--- src/rtl/regfile_pkg.sv ---
// regfile_pkg: shared defaults and helpers for the pipeline register file.
//   REGFILE_N / REGFILE_DEPTH / REGFILE_ADDR_W : default data width, entry
//   count and address width.
//   addr_in_range() : true when an address selects an implemented entry.
package regfile_pkg;

  localparam int REGFILE_N      = 16;
  localparam int REGFILE_DEPTH  = 8;
  localparam int REGFILE_ADDR_W = 3;

  function automatic logic addr_in_range(input int unsigned addr, input int unsigned depth);
    return addr < depth;
  endfunction

endpackage

--- src/rtl/register_file_if.sv ---
// register_file_if: read, writeback and issue signals of the register file.
//   master : decode/writeback side (drives requests, receives data/status)
//   slave  : register file side
// Read handshake: a read is taken on any rising edge where rd_en=1 and
// hazard=0; its data appears with a one-cycle rd_valid pulse after that edge.
// With hazard=1 the request is simply not taken and must be held or retried.
interface register_file_if #(
  parameter int N      = 16,
  parameter int DEPTH  = 8,
  parameter int ADDR_W = 3
) ();

  logic              rd_en;
  logic [ADDR_W-1:0] rd_addr_a;
  logic [ADDR_W-1:0] rd_addr_b;
  logic [N-1:0]      rd_data_a;
  logic [N-1:0]      rd_data_b;
  logic              rd_valid;
  logic              hazard;
  logic              wr_en;
  logic [ADDR_W-1:0] wr_addr;
  logic [N-1:0]      wr_data;
  logic              issue_en;
  logic [ADDR_W-1:0] issue_addr;
  logic [DEPTH-1:0]  pending;

  modport master (
    output rd_en, rd_addr_a, rd_addr_b, wr_en, wr_addr, wr_data, issue_en, issue_addr,
    input  rd_data_a, rd_data_b, rd_valid, hazard, pending
  );

  modport slave (
    input  rd_en, rd_addr_a, rd_addr_b, wr_en, wr_addr, wr_data, issue_en, issue_addr,
    output rd_data_a, rd_data_b, rd_valid, hazard, pending
  );

endinterface

--- src/rtl/regfile_scoreboard.sv ---
// regfile_scoreboard: per-entry pending-write bits and read hazard lookup.
//   clk, reset              : clock, synchronous active-high reset
//   issue_en, issue_addr    : mark a destination pending
//   wr_en, wr_addr          : writeback clears the destination's pending bit
//   rd_en, rd_addr_a/b      : current read request
//   pending                 : registered scoreboard bits
//   hazard                  : combinational, read sources a pending entry
// Optional build macro: REGFILE_BYPASS_EN masks a source whose writeback
// lands in the same cycle, since the read port captures that data directly.
module regfile_scoreboard
  import regfile_pkg::*;
#(
  parameter int DEPTH  = REGFILE_DEPTH,
  parameter int ADDR_W = REGFILE_ADDR_W
) (
  input  logic              clk,
  input  logic              reset,
  input  logic              issue_en,
  input  logic [ADDR_W-1:0] issue_addr,
  input  logic              wr_en,
  input  logic [ADDR_W-1:0] wr_addr,
  input  logic              rd_en,
  input  logic [ADDR_W-1:0] rd_addr_a,
  input  logic [ADDR_W-1:0] rd_addr_b,
  output logic [DEPTH-1:0]  pending,
  output logic              hazard
);

  logic [DEPTH-1:0] pending_q;
  logic [DEPTH-1:0] pending_d;
  logic             src_hit_a;
  logic             src_hit_b;

  // Addresses at or above DEPTH never match an index, so out-of-range issue
  // and write requests fall through untouched and never report pending.
  function automatic logic src_pending(input logic [DEPTH-1:0] bits,
                                       input logic [ADDR_W-1:0] addr);
    logic hit;
    hit = 1'b0;
    for (int i = 0; i < DEPTH; i++) begin
      if (addr == ADDR_W'(i)) hit = bits[i];
    end
    return hit;
  endfunction

  // Issue beats writeback: the newer instruction still owns the entry.
  always_comb begin
    pending_d = pending_q;
    for (int i = 0; i < DEPTH; i++) begin
      if (issue_en && issue_addr == ADDR_W'(i)) begin
        pending_d[i] = 1'b1;
      end else if (wr_en && wr_addr == ADDR_W'(i)) begin
        pending_d[i] = 1'b0;
      end
    end
  end

  always_ff @(posedge clk) begin
    if (reset) pending_q <= '0;
    else       pending_q <= pending_d;
  end

  always_comb begin
    src_hit_a = src_pending(pending_q, rd_addr_a);
    src_hit_b = src_pending(pending_q, rd_addr_b);
`ifdef REGFILE_BYPASS_EN
    if (wr_en && wr_addr == rd_addr_a) src_hit_a = 1'b0;
    if (wr_en && wr_addr == rd_addr_b) src_hit_b = 1'b0;
`endif
  end

  assign hazard  = rd_en & (src_hit_a | src_hit_b);
  assign pending = pending_q;

endmodule

--- src/rtl/register_file.sv ---
// register_file: multi-entry register file with two registered read ports,
// one write port and a pending-write scoreboard for decode stalls.
//   clk, reset : clock, synchronous active-high reset
//   bus        : register_file_if slave (read request/data, rd_valid, hazard,
//                writeback, issue, pending)
// Optional build macro: REGFILE_BYPASS_EN forwards same-cycle wr_data into a
// read port addressing the written entry. Without it reads see the old value
// and wr_data has no path to any output except through the storage array.
module register_file
  import regfile_pkg::*;
#(
  parameter int N      = REGFILE_N,
  parameter int DEPTH  = REGFILE_DEPTH,
  parameter int ADDR_W = REGFILE_ADDR_W
) (
  input  logic           clk,
  input  logic           reset,
  register_file_if.slave bus
);

  logic [N-1:0] mem_q [DEPTH];
  logic [N-1:0] rd_data_a_q;
  logic [N-1:0] rd_data_b_q;
  logic         rd_valid_q;
  logic [N-1:0] src_a;
  logic [N-1:0] src_b;
  logic         hazard;
  logic         accept;

  // Out-of-range addresses match no entry and read as zero.
  function automatic logic [N-1:0] lookup(input logic [ADDR_W-1:0] addr);
    logic [N-1:0] val;
    val = '0;
    for (int i = 0; i < DEPTH; i++) begin
      if (addr == ADDR_W'(i)) val = mem_q[i];
    end
    return val;
  endfunction

  regfile_scoreboard #(
    .DEPTH  (DEPTH),
    .ADDR_W (ADDR_W)
  ) u_scoreboard (
    .clk        (clk),
    .reset      (reset),
    .issue_en   (bus.issue_en),
    .issue_addr (bus.issue_addr),
    .wr_en      (bus.wr_en),
    .wr_addr    (bus.wr_addr),
    .rd_en      (bus.rd_en),
    .rd_addr_a  (bus.rd_addr_a),
    .rd_addr_b  (bus.rd_addr_b),
    .pending    (bus.pending),
    .hazard     (hazard)
  );

  always_comb begin
    src_a = lookup(bus.rd_addr_a);
    src_b = lookup(bus.rd_addr_b);
`ifdef REGFILE_BYPASS_EN
    if (bus.wr_en && addr_in_range(32'(bus.wr_addr), DEPTH)) begin
      if (bus.wr_addr == bus.rd_addr_a) src_a = bus.wr_data;
      if (bus.wr_addr == bus.rd_addr_b) src_b = bus.wr_data;
    end
`endif
  end

  assign accept = bus.rd_en & ~hazard;

  always_ff @(posedge clk) begin
    if (reset) begin
      for (int i = 0; i < DEPTH; i++) mem_q[i] <= '0;
      rd_data_a_q <= '0;
      rd_data_b_q <= '0;
      rd_valid_q  <= 1'b0;
    end else begin
      for (int i = 0; i < DEPTH; i++) begin
        if (bus.wr_en && bus.wr_addr == ADDR_W'(i)) mem_q[i] <= bus.wr_data;
      end
      rd_valid_q <= accept;
      if (accept) begin
        rd_data_a_q <= src_a;
        rd_data_b_q <= src_b;
      end
    end
  end

  assign bus.rd_data_a = rd_data_a_q;
  assign bus.rd_data_b = rd_data_b_q;
  assign bus.rd_valid  = rd_valid_q;
  assign bus.hazard    = hazard;

endmodule
--- src/flat_wrapper.sv ---
// flat-port wrapper written by rule: the top's interface ports become plain ports
module register_file_flat import regfile_pkg::*;
#(
  parameter int N      = REGFILE_N,
  parameter int DEPTH  = REGFILE_DEPTH,
  parameter int ADDR_W = REGFILE_ADDR_W
)
  (clk, reset, bus_rd_en, bus_rd_addr_a, bus_rd_addr_b, bus_wr_en, bus_wr_addr, bus_wr_data, bus_issue_en, bus_issue_addr, bus_rd_data_a, bus_rd_data_b, bus_rd_valid, bus_hazard, bus_pending);
  register_file_if #(.N(N), .DEPTH(DEPTH), .ADDR_W(ADDR_W)) bus_i ();
  input  logic clk;
  input  logic reset;
  input wire logic [$bits(bus_i.rd_en)-1:0] bus_rd_en;
  input wire logic [$bits(bus_i.rd_addr_a)-1:0] bus_rd_addr_a;
  input wire logic [$bits(bus_i.rd_addr_b)-1:0] bus_rd_addr_b;
  input wire logic [$bits(bus_i.wr_en)-1:0] bus_wr_en;
  input wire logic [$bits(bus_i.wr_addr)-1:0] bus_wr_addr;
  input wire logic [$bits(bus_i.wr_data)-1:0] bus_wr_data;
  input wire logic [$bits(bus_i.issue_en)-1:0] bus_issue_en;
  input wire logic [$bits(bus_i.issue_addr)-1:0] bus_issue_addr;
  output wire logic [$bits(bus_i.rd_data_a)-1:0] bus_rd_data_a;
  output wire logic [$bits(bus_i.rd_data_b)-1:0] bus_rd_data_b;
  output wire logic [$bits(bus_i.rd_valid)-1:0] bus_rd_valid;
  output wire logic [$bits(bus_i.hazard)-1:0] bus_hazard;
  output wire logic [$bits(bus_i.pending)-1:0] bus_pending;
  assign bus_i.rd_en = bus_rd_en;
  assign bus_i.rd_addr_a = bus_rd_addr_a;
  assign bus_i.rd_addr_b = bus_rd_addr_b;
  assign bus_i.wr_en = bus_wr_en;
  assign bus_i.wr_addr = bus_wr_addr;
  assign bus_i.wr_data = bus_wr_data;
  assign bus_i.issue_en = bus_issue_en;
  assign bus_i.issue_addr = bus_issue_addr;
  assign bus_rd_data_a = bus_i.rd_data_a;
  assign bus_rd_data_b = bus_i.rd_data_b;
  assign bus_rd_valid = bus_i.rd_valid;
  assign bus_hazard = bus_i.hazard;
  assign bus_pending = bus_i.pending;
  register_file #(.N(N), .DEPTH(DEPTH), .ADDR_W(ADDR_W)) u_core (.clk(clk), .reset(reset), .bus(bus_i));
endmodule
--- config.mk ---
export PLATFORM = asap7
export DESIGN_NAME = register_file_flat
export DESIGN_NICKNAME = d
export VERILOG_FILES = /design/src/rtl/regfile_pkg.sv /design/src/rtl/register_file_if.sv /design/src/rtl/regfile_scoreboard.sv /design/src/rtl/register_file.sv /design/src/flat_wrapper.sv
export SDC_FILE = /design/constraint.sdc
export NUM_CORES = 1
export LEC_CHECK = 0
export BUFFER_PORTS_ARGS = -buffer_cell BUFx2_ASAP7_75t_R
export CELL_PAD_IN_SITES_DETAIL_PLACEMENT = 1
export CELL_PAD_IN_SITES_GLOBAL_PLACEMENT = 2
export CORE_MARGIN = 0.5
export CORE_UTILIZATION = 43
export CORNER = BC
export DETAILED_ROUTE_END_ITERATION = 16
export MAX_ROUTING_LAYER = M5
export PLACE_DENSITY_LB_ADDON = 0.1
export SLEW_MARGIN = 20
export SYNTH_ARGS = -nofsm -noshare
export SYNTH_HDL_FRONTEND = slang
export SYNTH_HIERARCHICAL = 1
export SYNTH_MINIMUM_KEEP_SIZE = 0
export SYNTH_SLANG_ARGS = --single-unit
--- constraint.sdc ---
# times in ps, capacitances in fF
create_clock -name clk -period 464 [get_ports clk]
set_clock_uncertainty 15 [all_clocks]
set_input_delay 46.4 -clock clk [delete_from_list [all_inputs] [get_ports clk]]
set_output_delay 46.4 -clock clk [all_outputs]
set_load 2 [all_outputs]
# After elaboration in Yosys (flattened, before gate mapping)

Memories as Yosys holds them, arrays and structs flattened.
Cells that the tools add are included.
W data, S select, Z words.

Bits in writable memories: 128
Input port bits: 33
Flip-flop bits (word level): 41
Memories kept: 1
Output and inout port bits: 42
Word-level logic and storage cells: 162

Bitwise logic cells: 12
Multiplexer cells: 82
Equality and inequality tests: 28
Reductions and logical operators: 28

Memories:

| name         | words | width | read ports | clocked after memory_dff | write ports | RTL line            | source |
|---|---|---|---|---|---|---|---|
| u_core.mem_q | 8     | 16    | 8          | 0                        | 8           | register_file.sv:21 | `logic [N-1:0] mem_q [DEPTH];` |

Operator list:

| operator             | count |
|---|---|
| $mux W16             | 24 |
| $mux W1              | 58 |
| $eq A3 B3 Y1 const B | 16 |
| $eq A3 B2 Y1 const B | 8 |
| $logic_and A1 B1 Y1  | 16 |
| $reduce_bool A2 Y1   | 8 |
| $eq A3 B1 Y1 const B | 4 |
| $logic_not A3 Y1     | 4 |
| $or A1 B1 Y1         | 9 |
| $and A1 B1 Y1        | 2 |
| $not A1 Y1           | 1 |

# Longest topological paths before layout

Gate-level depths: netlist (run 1).

Word-level depth: 13
Depth in mapped cells: 11
Gate-level depth less buffers: 10

# By module

Netlist (run 1), hierarchy kept.

Modules (own cells, without submodules):

| module             | area each (um^2) | seq. area each (um^2) | instances | cells each |
|---|---|---|---|---|
| register_file      | 125.169          | 46.948                | 1         | 970 |
| regfile_scoreboard | 8.996            | 2.333                 | 1         | 85 |

# Least setup slack after synthesis (run 1)

Ideal clock, no wire load.

Path type: input to register
From: input port bus_rd_addr_b[2]
To: register u_core.rd_data_b_q[10], in the netlist u_core/bus.rd_data_b[10]
Setup time: 13.2 ps
Arrival time: 245.2 ps
Stages: 11
Path buffers: 3
Path slack: 190.6 ps
Data required time: 435.8 ps
Cell sequence: BUFx6f > NAND2x1 > OA211x2 > OR3x1 > AO22x2 > AND2x4 > INVx1 > NAND2x1 > BUFx3 > BUFx3 > AOI221x1

Longest elaborated chain between the ends: 13
Elaborated cells between the ends (all ways): 28
Classes of those cells: eq/ne: 7; mux: 16; bitwise: 4; reduce/logical: 1

RTL lines:

| item                  | RTL line                 | source |
|---|---|---|
| from (decl)           | flat_wrapper.sv:14       | `input wire logic [$bits(bus_i.rd_addr_b)-1:0] bus_rd_addr_b;` |
| $logic_not A3 Y1      | regfile_scoreboard.sv:41 | `if (addr == ADDR_W'(i)) hit = bits[i];` |
| $mux W1 (7 in series) | regfile_scoreboard.sv:41 |  |
| $mux W1 *             | regfile_scoreboard.sv:41 |  |
| $or A1 B1 Y1 *        | regfile_scoreboard.sv:72 | `assign hazard = rd_en & (src_hit_a \| src_hit_b);` |
| $and A1 B1 Y1 *       | regfile_scoreboard.sv:72 |  |
| named net bus_hazard  | flat_wrapper.sv:23       | `output wire logic [$bits(bus_i.hazard)-1:0] bus_hazard;` |
| $not A1 Y1 *          | register_file.sv:68      | `assign accept = bus.rd_en & ~hazard;` |
| $and A1 B1 Y1 *       | register_file.sv:68      |  |
| to (signal assigned)  | register_file.sv:83      | `rd_data_b_q <= src_b;` |
| to (decl)             | register_file.sv:23      | `logic [N-1:0] rd_data_b_q;` |

The timed path passes the listed nets; every way through them passes the cells marked *.
A chain may end at the register's enable or synchronous reset.

# Final worst setup path (run 1)

From: register u_core.u_scoreboard.pending_q[7], in the netlist u_core/u_scoreboard/pending[7]
To: register u_core.rd_data_b_q[5], in the netlist u_core/bus.rd_data_b[5]

Longest elaborated chain between the ends: 5
Elaborated cells between the ends (all ways): 6
Classes of those cells: mux: 2; bitwise: 4

RTL lines:

| item                   | RTL line                 | source |
|---|---|---|
| from (decl)            | regfile_scoreboard.sv:29 | `logic [DEPTH-1:0] pending_q;` |
| from (signal assigned) | regfile_scoreboard.sv:60 | `else pending_q <= pending_d;` |
| $mux W1                | regfile_scoreboard.sv:41 |  |
| $or A1 B1 Y1 *         | regfile_scoreboard.sv:72 |  |
| $and A1 B1 Y1 *        | regfile_scoreboard.sv:72 |  |
| $not A1 Y1 *           | register_file.sv:68      |  |
| $and A1 B1 Y1 *        | register_file.sv:68      |  |

Every way passes the cells marked *; elsewhere a longest branch is shown, timed or not.

==> results.json, run 1 <==
{
  "cp_max_fo": 27,
  "cts_sinks": 169,
  "rsz0062_at_grt": "no",
  "slew_violations": 0,
  "rows": 65,
  "rrSetupSlack_ps": 177,
  "hold_viol_final": 0,
  "maxCapViolCount": 0,
  "multi_input_area_um2": 72.1,
  "clockBufferDepth": 2,
  "dp_slack_ps": 153,
  "numCtsBuffers": 17,
  "cts_tree": "done",
  "worst_setup_path_start_kind": "flop",
  "min-delay-start": "bus_wr_data[0]",
  "cts_hold_buf": 39,
  "routed_wl_um": 3820,
  "hold_path_depth": 3,
  "p_per_area_nw_per_um2": 9810,
  "syn-num-nets": 1088,
  "wl_m2_um": 1720,
  "timing.rr.end": "u_core/bus.rd_data_b[5]",
  "grt_use_total_pct": 17.4,
  "syn2layout_area_growth_pct": 9.56,
  "clk_latency_ps": 65,
  "cts_resized": 0,
  "timing.rr.start": "u_core/u_scoreboard/pending[7]",
  "grt_start_max_net_pins": 89,
  "drive_above_1_share_pct": 40.6,
  "io_pins": 75,
  "die_area_um2": 348,
  "yosysMostFrequentCell": "DFFHQNx1",
  "synth_top_area_share_pct": 36.7,
  "synthArstFlopShare_pct": 0,
  "ys_seq_elements": 169,
  "nFillCells": 2087,
  "end_kind": "flop",
  "rr_worst_depth": 10,
  "ys.flop_type": "DFFHQNx1",
  "wl_m3_um": 1780,
  "yosysWarningCount": 34,
  "core_um2": 309,
  "synthTopCellsByArea": "DFFHQNx1 37%, OA211x2 9.5%, NAND2x1 6.7%",
  "pwr-share-seq_pct": 42.0,
  "p_leak_nw": 94.7,
  "synth_top_area_cell": "DFFHQNx1",
  "p_comb_share_pct": 15.0,
  "relSlewSlack_pct": 24.4,
  "yosysSeqAreaShare_pct": 36.7,
  "worst_hold_path_type": "input pin to flop",
  "fin_util_pct": 47.6,
  "synth_area_um2": 134,
  "period_share_pct": 61.9,
  "io_buffer_count": 74,
  "hold_end": "u_core/mem_q[0][16]",
  "die_w_um": 18.7,
  "post-route-min-period_ps": 287,
  "antenna_left": 0,
  "dr.pass1.iters": 4,
  "postSynthCellCount": 1055,
  "worst_pin_slew_ps": 242,
  "place_hpwl_um": 2360,
  "p_sw_w": 0.000379,
  "synthTopCellsByCount": "169 x DFFHQNx1, 112 x INVx1, 109 x OA211x2, 103 x NAND2x1, 91 x OR3x1",
  "required_ps": 505,
  "htree_levels": 4,
  "drt-vias-per-instance": 8.27,
  "grt_overflow": 0,
  "wl_m4_um": 260,
  "setup_tns_ps": 0,
  "register_area_um2": 49.3,
  "setup_viol": 0,
  "fmax_ghz": 3.48,
  "path_clk_slew_ps": 14,
  "finalNetCount": 1151,
  "p_total_w": 0.00144,
  "grt_pass1_vias": 9238,
  "cts_root_buffer": "BUFx4",
  "drt_iter0_drc": 256,
  "vdd.ir_drop.worst_uv": 3210,
  "die_y_um": 18.7,
  "gp_congestion": 0.619,
  "initial_core_util_pct": 43.4,
  "outcome": "finished, final reports clean",
  "num_antenna_cells": 0,
  "drc": 0,
  "power_frac_clock_pct": 43.0,
  "grt_pass1_wl_um": 5570,
  "postCtsSetupBuffers": 0,
  "syn_avg_cell_area_um2": 0.127,
  "crit_arrival_ps": 328,
  "swShare_pct": 26.3,
  "timing.final.ws_setup_ps": 177,
  "critPathKind": "flop to flop",
  "hold_ws_ps": 2.79,
  "synth_cell_types": 34,
  "p_int_w": 0.00106,
  "vias": 10400,
  "wl_per_cell_um": 3.03
}
## how the worst max path moves through the flow
stage | from | end | slack, ps | cells after the start
after floorplan | bus_rd_addr_b[2] | u_core/bus.rd_data_b[10] | 191 | 11
final | u_core/u_scoreboard/pending[7] | u_core/bus.rd_data_b[5] | 177 | 10
after global placement | bus_rd_addr_b[2] | u_core/bus.rd_data_a[13] | 159 | 12
after detailed placement | bus_rd_addr_b[2] | u_core/bus.rd_data_a[13] | 153 | 12
after global routing | u_core/u_scoreboard/pending[7] | u_core/bus.rd_data_b[2] | 170 | 9
after CTS | u_core/u_scoreboard/pending[7] | u_core/bus.rd_data_b[1] | 179 | 10
## worst max-delay path: stages, from the launching register on
cell and delay, ps:
DFFHQNx1 50, NAND2x1 8, OA211x2 27, OR3x1 21, AO22x2 19, AND2x4 13
INVx1 12, AND2x2 49, OA21x2 25, OA21x2 16, AOI221x1 11
## per-layer routing
layer	GRT usage (%)	part of all wire, %	vias up
M7	-	0	-
M6	-	0	0
M5	2.48	1.5	0
M4	2.41	6.8	69
M3	25.7	47	553
M2	34.8	45	5949
M1	-	-	3856
## placed cells by master, fill, tap and decap left out, types with 2 or more instances in the layout
cell      synthesis  layout
AND2x2           54      54
AND2x4            3       3
AND3x1           10      10
AND4x1            5       5
AO21x1           86      86
AO222x2           3       3
AOI221x1         27      27
BUFx10            0      16
BUFx12            0       3
BUFx2            51     115
BUFx24            0       4
BUFx3            26      16
BUFx6f            7       2
DFFHQNx1        169     169
INVx1           112     112
INVx2             3       3
INVx5             0       3
INVx6             0       3
NAND2x1         103     103
NOR2x1           22      22
OA211x2         109     109
OA21x2           61      61
OA222x2          11      11
OA22x2           26      26
OA33x2            8       8
OAI21x1          39      39
OAI22x1           3       3
OR2x2            13      13
OR3x1            91      91
OR4x1             2       2
## through the flow
step	std cells	cell area (um^2)
finish	1261	147
global route	1261	147
CTS	1260	147
detailed placement	1189	137
global placement	1189	137
floorplan	1055	134
## sequential cells by signal, indices dropped and copies added, names as in the netlist
signal	cells
u_core/bus.rd_data_b	16
u_core/mem_q	128
u_core/bus.rd_data_a	16
u_core/bus.rd_valid	1
u_core/u_scoreboard/pending	8
## area by class of cell
cell class / count / share of cell area (%)
Clock inverter: 6 / 0.446
Multi-Input combinational cell: 682 / 49.1
Sequential cell: 169 / 33.5
Tap cell: 130 / 2.58
Timing Repair Buffer: 132 / 6.80
Clock buffer: 26 / 4.09
Inverter: 116 / 3.50
## power groups by stage
stage | clock network, W | logic [W] | registers [W]
final | 0.000620 | 0.000216 | 0.000606
after floorplan | 0 | 0.000165 | 0.000618
after detailed placement | 0 | 0.000207 | 0.000624
after global routing | 0.000638 | 0.000224 | 0.000607
after CTS | 0.000625 | 0.000214 | 0.000606
after global placement | 0 | 0.000206 | 0.000624
## logic make-up (layout without fill, tap and decap cells)
family	after synthesis	count (layout)	share of synthesized area (%)
buf+inv	204	280	9.52
flops	169	169	36.7
simple gates	306	306	20.4
compound gates	376	376	33.4
(Power assumes the default switching activity.)
==> run 2: changes to the inputs <==
--- a/config.mk
+++ b/config.mk
@@ -9,7 +9,7 @@
 export CELL_PAD_IN_SITES_DETAIL_PLACEMENT = 1
 export CELL_PAD_IN_SITES_GLOBAL_PLACEMENT = 2
 export CORE_MARGIN = 0.5
-export CORE_UTILIZATION = 43
+export CORE_UTILIZATION = 40
 export CORNER = BC
 export DETAILED_ROUTE_END_ITERATION = 16
 export MAX_ROUTING_LAYER = M5
==> constraint.sdc (replaced) <==
# times in ps, capacitances in fF
create_clock -name clk -period 275 [get_ports clk]
set_clock_uncertainty 15 [all_clocks]
set_input_delay 27.5 -clock clk [delete_from_list [all_inputs] [get_ports clk]]
set_output_delay 27.5 -clock clk [all_outputs]
set_load 2 [all_outputs]
==> run 2 against run 1 <==
Effect of this change:
- critical path depth unchanged
- via count up 4.2%
- clock-buffer cell count is 3 higher
- sequential power increased by 68%
- core utilization down 0.75 points
- routed wire length up 4.7%
- critical path type unchanged
- combinational power grew 82%
- non-clock buffer count grew 87
- first-iteration DRC count is 12% lower
- largest power group is now registers
- cell count up 7.2%
- maximum frequency up 6.8%
==> results.json, run 2 (synthesized netlist as in run 1, its figures left out) <==
{
  "rr_worst_depth": 10,
  "relSlewSlack_pct": 26.7,
  "final_cell_count_no_fill": 1352,
  "routed_wl_um": 4000,
  "antenna_left": 0,
  "required_ps": 308,
  "hold_viol_final": 0,
  "p_leak_nw": 102,
  "regMostFlops": "u_core/mem_q",
  "final_cell_mix": "169 x BUFx2, 169 x DFFHQNx1, 112 x INVx1",
  "setup_viol": 0,
  "setup_tns_ps": 0,
  "cpPeakStageDelay_ps": 49,
  "die_y_um": 19.3,
  "p_int_w": 0.00181,
  "wl_m4_um": 243,
  "grt_use_total_pct": 16.9,
  "grt_overflow": 0,
  "gp_congestion": 0.649,
  "critPathKind": "flop to flop",
  "timing.rr.start": "u_core/u_scoreboard/pending[7]",
  "dr.pass1.iters": 4,
  "syn2layout_area_growth_pct": 15.2,
  "cts_sinks": 169,
  "fin_util_pct": 46.8,
  "die_w_um": 19.3,
  "io_buffer_count": 74,
  "grt_start_max_net_pins": 77,
  "power_frac_clock_pct": 42.0,
  "wl_per_cell_um": 2.95,
  "crit_arrival_ps": 302,
  "worst_setup_path_start_kind": "flop",
  "postCtsSetupBuffers": 0,
  "crit_slowest_cell": "DFFHQNx1",
  "wl_m3_um": 1860,
  "worst_pin_slew_ps": 235,
  "wl_m2_um": 1830,
  "num_antenna_cells": 0,
  "p_sw_w": 0.000628,
  "finalNetCount": 1238,
  "grt_pass1_vias": 9610,
  "cts_root_buffer": "BUFx4",
  "grt_pass1_wl_um": 5770,
  "vias": 10900,
  "p_comb_share_pct": 16.1,
  "io_pins": 75,
  "place_hpwl_um": 2630,
  "critPathTopFamily": "buffers and inverters",
  "initial_core_util_pct": 40.6,
  "drc": 0,
  "dp_cells": 1227,
  "drive_above_1_share_pct": 44.8,
  "crit_buf_inv": 3,
  "stdcell_area_um2": 155,
  "fmax_ghz": 3.72,
  "dpl_cell_area_um2": 141,
  "period_share_pct": 97.7,
  "clk_latency_ps": 65,
  "clockBufferDepth": 2,
  "timing.rr.end": "u_core/bus.rd_data_a[3]",
  "cp_max_fo": 16,
  "rrSetupSlack_ps": 6,
  "post-route-min-period_ps": 269,
  "maxCapViolCount": 0,
  "die_area_um2": 373,
  "rsz0062_at_grt": "yes",
  "worstSetupEndpoint": "u_core/bus.rd_data_a[3]",
  "crit_chain": "NAND2x1 > OA211x2 > OR3x1 > AO22x2 > AND2x4 > INVx1 > NAND2x1 > BUFx6f > BUFx3 > AOI221x1",
  "drt_iter0_drc": 226,
  "swShare_pct": 25.8,
  "cts_tree": "done",
  "htree_levels": 4,
  "worst-path-stages": 10,
  "numCtsBuffers": 17,
  "pwr-share-seq_pct": 41.9,
  "path_clk_slew_ps": 13,
  "outcome": "finished, final reports clean",
  "largest_reg_flops": 128,
  "rows": 67,
  "vdd.ir_drop.worst_uv": 4890,
  "drt-vias-per-instance": 8.04,
  "slew_violations": 0,
  "end_kind": "flop",
  "worst_hold_path_type": "input pin to flop",
  "worstSetupStartpoint": "u_core/u_scoreboard/pending[7]",
  "p_total_w": 0.00244,
  "worst_path_most_repeated_cell": "NAND2x1",
  "core_um2": 330,
  "p_per_area_nw_per_um2": 15800
}
-- run 2: changes by cell type in the layout (fill, tap and decap cells not counted) --
cell | before | now
AND2x2 | 54 | 53
INVx6 | 3 | 1
BUFx4f | 1 | 4
BUFx2 | 115 | 169
BUFx6f | 2 | 15
INVx5 | 3 | 2
BUFx12 | 3 | 2
AND2x4 | 3 | 4
BUFx3 | 16 | 37
-- run 2: final cells by class --
class / instances / area [um^2]
multi-input combinational: 682 / 72.2
clock inverter: 3 / 0.321
tap: 134 / 3.91
clock buffer: 29 / 6.20
timing repair buffer: 219 / 17.6
fill: 2173 / 176
sequential: 169 / 49.3
inverter: 116 / 5.15
-- run 2: what timing repair did --
action / CTS / global route
hold buffers: 93 / 0
gates resized for setup: 0 / 1
endpoints found under the hold margin: 141 / 0
endpoints found under the setup margin: 0 / 6
-- run 2: per-stage QoR --
step | setup slack (ps) | hold slack, ps
4_1_cts | 5.48 | 0.504
3_3_place_gp | 0.463 | 27.4
3_5_place_dp | -1.59 | 27.9
2_1_floorplan | 15.1 | 12.5
5_1_grt | -0.822 | 0.340
6_report | 6.29 | 3.82
-- run 2: routing by layer --
layer / share of wire, % / global-route usage, %
M6: 0 / -
M3: 46 / 25.0
M7: 0 / -
M5: 1.7 / 2.39
M2: 46 / 33.7
M4: 6.1 / 2.27
-- run 2: power by group through the flow --
| stage | clock network (W) | logic [W] | registers, W |
|---|---|---|---|
| 3_5_place_dp | 0 | 0.000364 | 0.00105 |
| 6_report | 0.00102 | 0.000393 | 0.00102 |
| 2_1_floorplan | 0 | 0.000278 | 0.00104 |
| 4_1_cts | 0.00103 | 0.000391 | 0.00102 |
| 5_1_grt | 0.00106 | 0.000409 | 0.00102 |
| 3_3_place_gp | 0 | 0.000363 | 0.00105 |
-- run 2: worst min-delay path by stage --
| stage | from | endpoint | slack (ps) | cells after the start |
|---|---|---|---|---|
| 3_5_place_dp | u_core/bus.rd_data_b[3] | u_core/bus.rd_data_b[3] | 28 | 1 |
| 2_1_floorplan | bus_rd_en | u_core/bus.rd_valid | 13 | 1 |
| 4_1_cts | bus_wr_data[3] | u_core/mem_q[0][35] | 0.5 | 4 |
| 5_1_grt | bus_wr_data[3] | u_core/mem_q[0][35] | 0.3 | 4 |
| 3_3_place_gp | u_core/bus.rd_data_b[15] | u_core/bus.rd_data_b[15] | 27 | 1 |
| 6_report | bus_wr_data[3] | u_core/mem_q[0][35] | 4 | 4 |
-- run 2: worst register-to-register path, stage delays in order, from the launching register on --
cell	delay, ps
DFFHQNx1	49
NAND2x1	8
OA211x2	28
OR3x1	20
AO22x2	20
AND2x4	13
INVx1	14
NAND2x1	18
BUFx6f	24
BUFx3	29
AOI221x1	15
==> run 3: changes to the inputs <==
--- a/config.mk
+++ b/config.mk
@@ -5,13 +5,13 @@
 export SDC_FILE = /design/constraint.sdc
 export NUM_CORES = 1
 export LEC_CHECK = 0
-export BUFFER_PORTS_ARGS = -buffer_cell BUFx2_ASAP7_75t_R
 export CELL_PAD_IN_SITES_DETAIL_PLACEMENT = 1
 export CELL_PAD_IN_SITES_GLOBAL_PLACEMENT = 2
 export CORE_MARGIN = 0.5
-export CORE_UTILIZATION = 40
+export CORE_UTILIZATION = 42
 export CORNER = BC
 export DETAILED_ROUTE_END_ITERATION = 16
+export DONT_BUFFER_PORTS = 1
 export MAX_ROUTING_LAYER = M5
 export PLACE_DENSITY_LB_ADDON = 0.1
 export SLEW_MARGIN = 20
==> run 3 against run 2 <==
Effect of this change:
- via count grew 1.0%
- first-iteration DRC count grew 3.1%
- largest cell class unchanged
- routed wire length is 6.8% higher
- power fell by 7.4%
- clock power is 15% lower
- largest power group unchanged
- highest routed layer unchanged
- die area shrank 4.5%
- sequential share of layout area rose by 0.83 points
- cell count fell by 2.1%
- setup slack improved by 6.5 ps
==> results.json, run 3 (synthesized netlist as in run 1, its figures left out) <==
{
  "clk_latency_ps": 65,
  "critPathKind": "flop to flop",
  "initial_core_util_pct": 42.2,
  "numCtsBuffers": 17,
  "grt_pass1_wl_um": 6170,
  "rows": 66,
  "clockBufferDepth": 2,
  "fmax_ghz": 3.81,
  "antenna_left": 0,
  "p_sw_w": 0.000616,
  "nFillCells": 2115,
  "crit_arrival_ps": 294,
  "end_kind": "flop",
  "cts_root_buffer": "BUFx4",
  "regMostFlops": "u_core/mem_q",
  "num_antenna_cells": 0,
  "io_pins": 75,
  "finalNetCount": 1212,
  "grt_start_max_net_pins": 101,
  "core_um2": 318,
  "vdd.ir_drop.worst_uv": 4900,
  "gp_congestion": 0.616,
  "setup_tns_ps": 0,
  "place_hpwl_um": 2430,
  "layout_commonest_cell": "DFFHQNx1",
  "cts_sinks": 169,
  "grt_pass1_vias": 9913,
  "routed_wl_um": 4270,
  "worst_setup_path_start_kind": "flop",
  "p_leak_nw": 98.3,
  "rsz0062_at_grt": "no",
  "outcome": "finished, final reports clean",
  "die_area_um2": 356,
  "hold_path_depth": 3,
  "p_per_area_nw_per_um2": 15000,
  "setup_viol": 0,
  "period_share_pct": 95.4,
  "vias": 11000,
  "cp_max_fo": 8,
  "wl_m4_um": 326,
  "htree_levels": 4,
  "power_frac_clock_pct": 38.5,
  "worst_pin_slew_ps": 219,
  "die_y_um": 18.9,
  "grt_overflow": 0,
  "drt-vias-per-instance": 8.29,
  "final_cell_mix": "169 x DFFHQNx1, 164 x BUFx2, 111 x INVx1",
  "largest_reg_flops": 128,
  "slew_violations": 0,
  "final_cell_count_no_fill": 1324,
  "p_comb_share_pct": 16.3,
  "pwr-share-seq_pct": 45.3,
  "swShare_pct": 27.2,
  "wl_m2_um": 1860,
  "drive_above_1_share_pct": 43.8,
  "io_buffer_count": 0,
  "worst_hold_path_type": "input pin to flop",
  "path_clk_slew_ps": 13,
  "die_w_um": 18.9,
  "maxCapViolCount": 0,
  "grt_use_total_pct": 18.6,
  "drc": 0,
  "wl_per_cell_um": 3.22,
  "dp_cells": 1127,
  "p_int_w": 0.00164,
  "required_ps": 307,
  "hold_viol_final": 0,
  "dr.pass1.iters": 4,
  "wl_m3_um": 2010,
  "drt_iter0_drc": 233,
  "rr_worst_depth": 10,
  "syn2layout_area_growth_pct": 12.3,
  "cts_tree": "done",
  "relSlewSlack_pct": 31.4,
  "post-route-min-period_ps": 262
}
==> run 3: changes by cell type in the layout (fill, tap and decap cells not counted), moves of 2 or more <==
cell / previous run / this run
BUFx3: 37 / 25
BUFx24: 4 / 0
INVx5: 2 / 4
INVx3: 1 / 4
BUFx12: 2 / 4
BUFx6f: 15 / 4
BUFx2: 169 / 164
==> run 3: per-layer routing <==
metal,part of all wire (%),track usage [%]
M7,0,-
M6,0,-
M5,1.6,2.28
M4,7.6,3.24
M3,47,28.1
M2,44,36.1
==> run 3: repair_timing <==
| item | CTS | global route |
|---|---|---|
| setup buffers | 0 | 1 |
| endpoints found under the hold margin | 169 | 0 |
| hold buffers | 164 | 0 |
| endpoints found under the setup margin | 0 | 18 |
==> run 3: power groups by stage <==
stage / combinational, W / sequential [W] / clock (W)
final: 0.000368 / 0.00102 / 0.000870
after global routing: 0.000381 / 0.00102 / 0.000898
after CTS: 0.000363 / 0.00102 / 0.000872
after floorplan: 0.000278 / 0.00104 / 0
after global placement: 0.000270 / 0.00105 / 0
after detailed placement: 0.000271 / 0.00105 / 0
==> run 3: stage by stage <==
| step | utilization, % | total power [W] | hold slack (ps) | setup WS [ps] | area, um^2 |
|---|---|---|---|---|---|
| global placement | 41.9 | 0.00132 | 14.9 | 10.2 | 133 |
| CTS | 47.4 | 0.00226 | 0.206 | 4.29 | 150 |
| detailed placement | 41.9 | 0.00132 | 14.2 | 5.43 | 133 |
| finish | 47.5 | 0.00226 | 2.98 | 12.8 | 151 |
| floorplan | - | 0.00132 | 12.5 | 15.1 | 134 |
| global route | 47.5 | 0.00230 | 0.685 | 7.77 | 151 |
==> run 3: layout make-up <==
class	count	area [um^2]	area share [%]
clock buffers	25	4.72	3.13
clock inverters	7	0.627	0.416
inverters	116	5.16	3.42
multi-input cells	682	72.2	47.9
flip-flops and latches	169	49.3	32.7
well taps	132	3.85	2.55
repair buffers	193	14.8	9.84
==> run 3: worst paths after layout <==
path                                   from                       to  slack (ps)
max          u_core/u_scoreboard/pending[5]  u_core/bus.rd_data_a[6]          13
min                          bus_wr_addr[1]      u_core/mem_q[1][49]           3
max reg2reg  u_core/u_scoreboard/pending[5]  u_core/bus.rd_data_a[6]          13
min reg2reg         u_core/bus.rd_data_a[1]  u_core/bus.rd_data_a[1]          28
==> run 3: critical path, cell delays in order (launching register included) <==
cell and delay [ps]:
DFFHQNx1 48, NAND2x1 9, OA211x2 27, OR3x1 21
AO22x2 20, AND2x4 14, INVx2 11, NAND2x2 13
BUFx3 22, BUFx3 23, AOI221x1 14
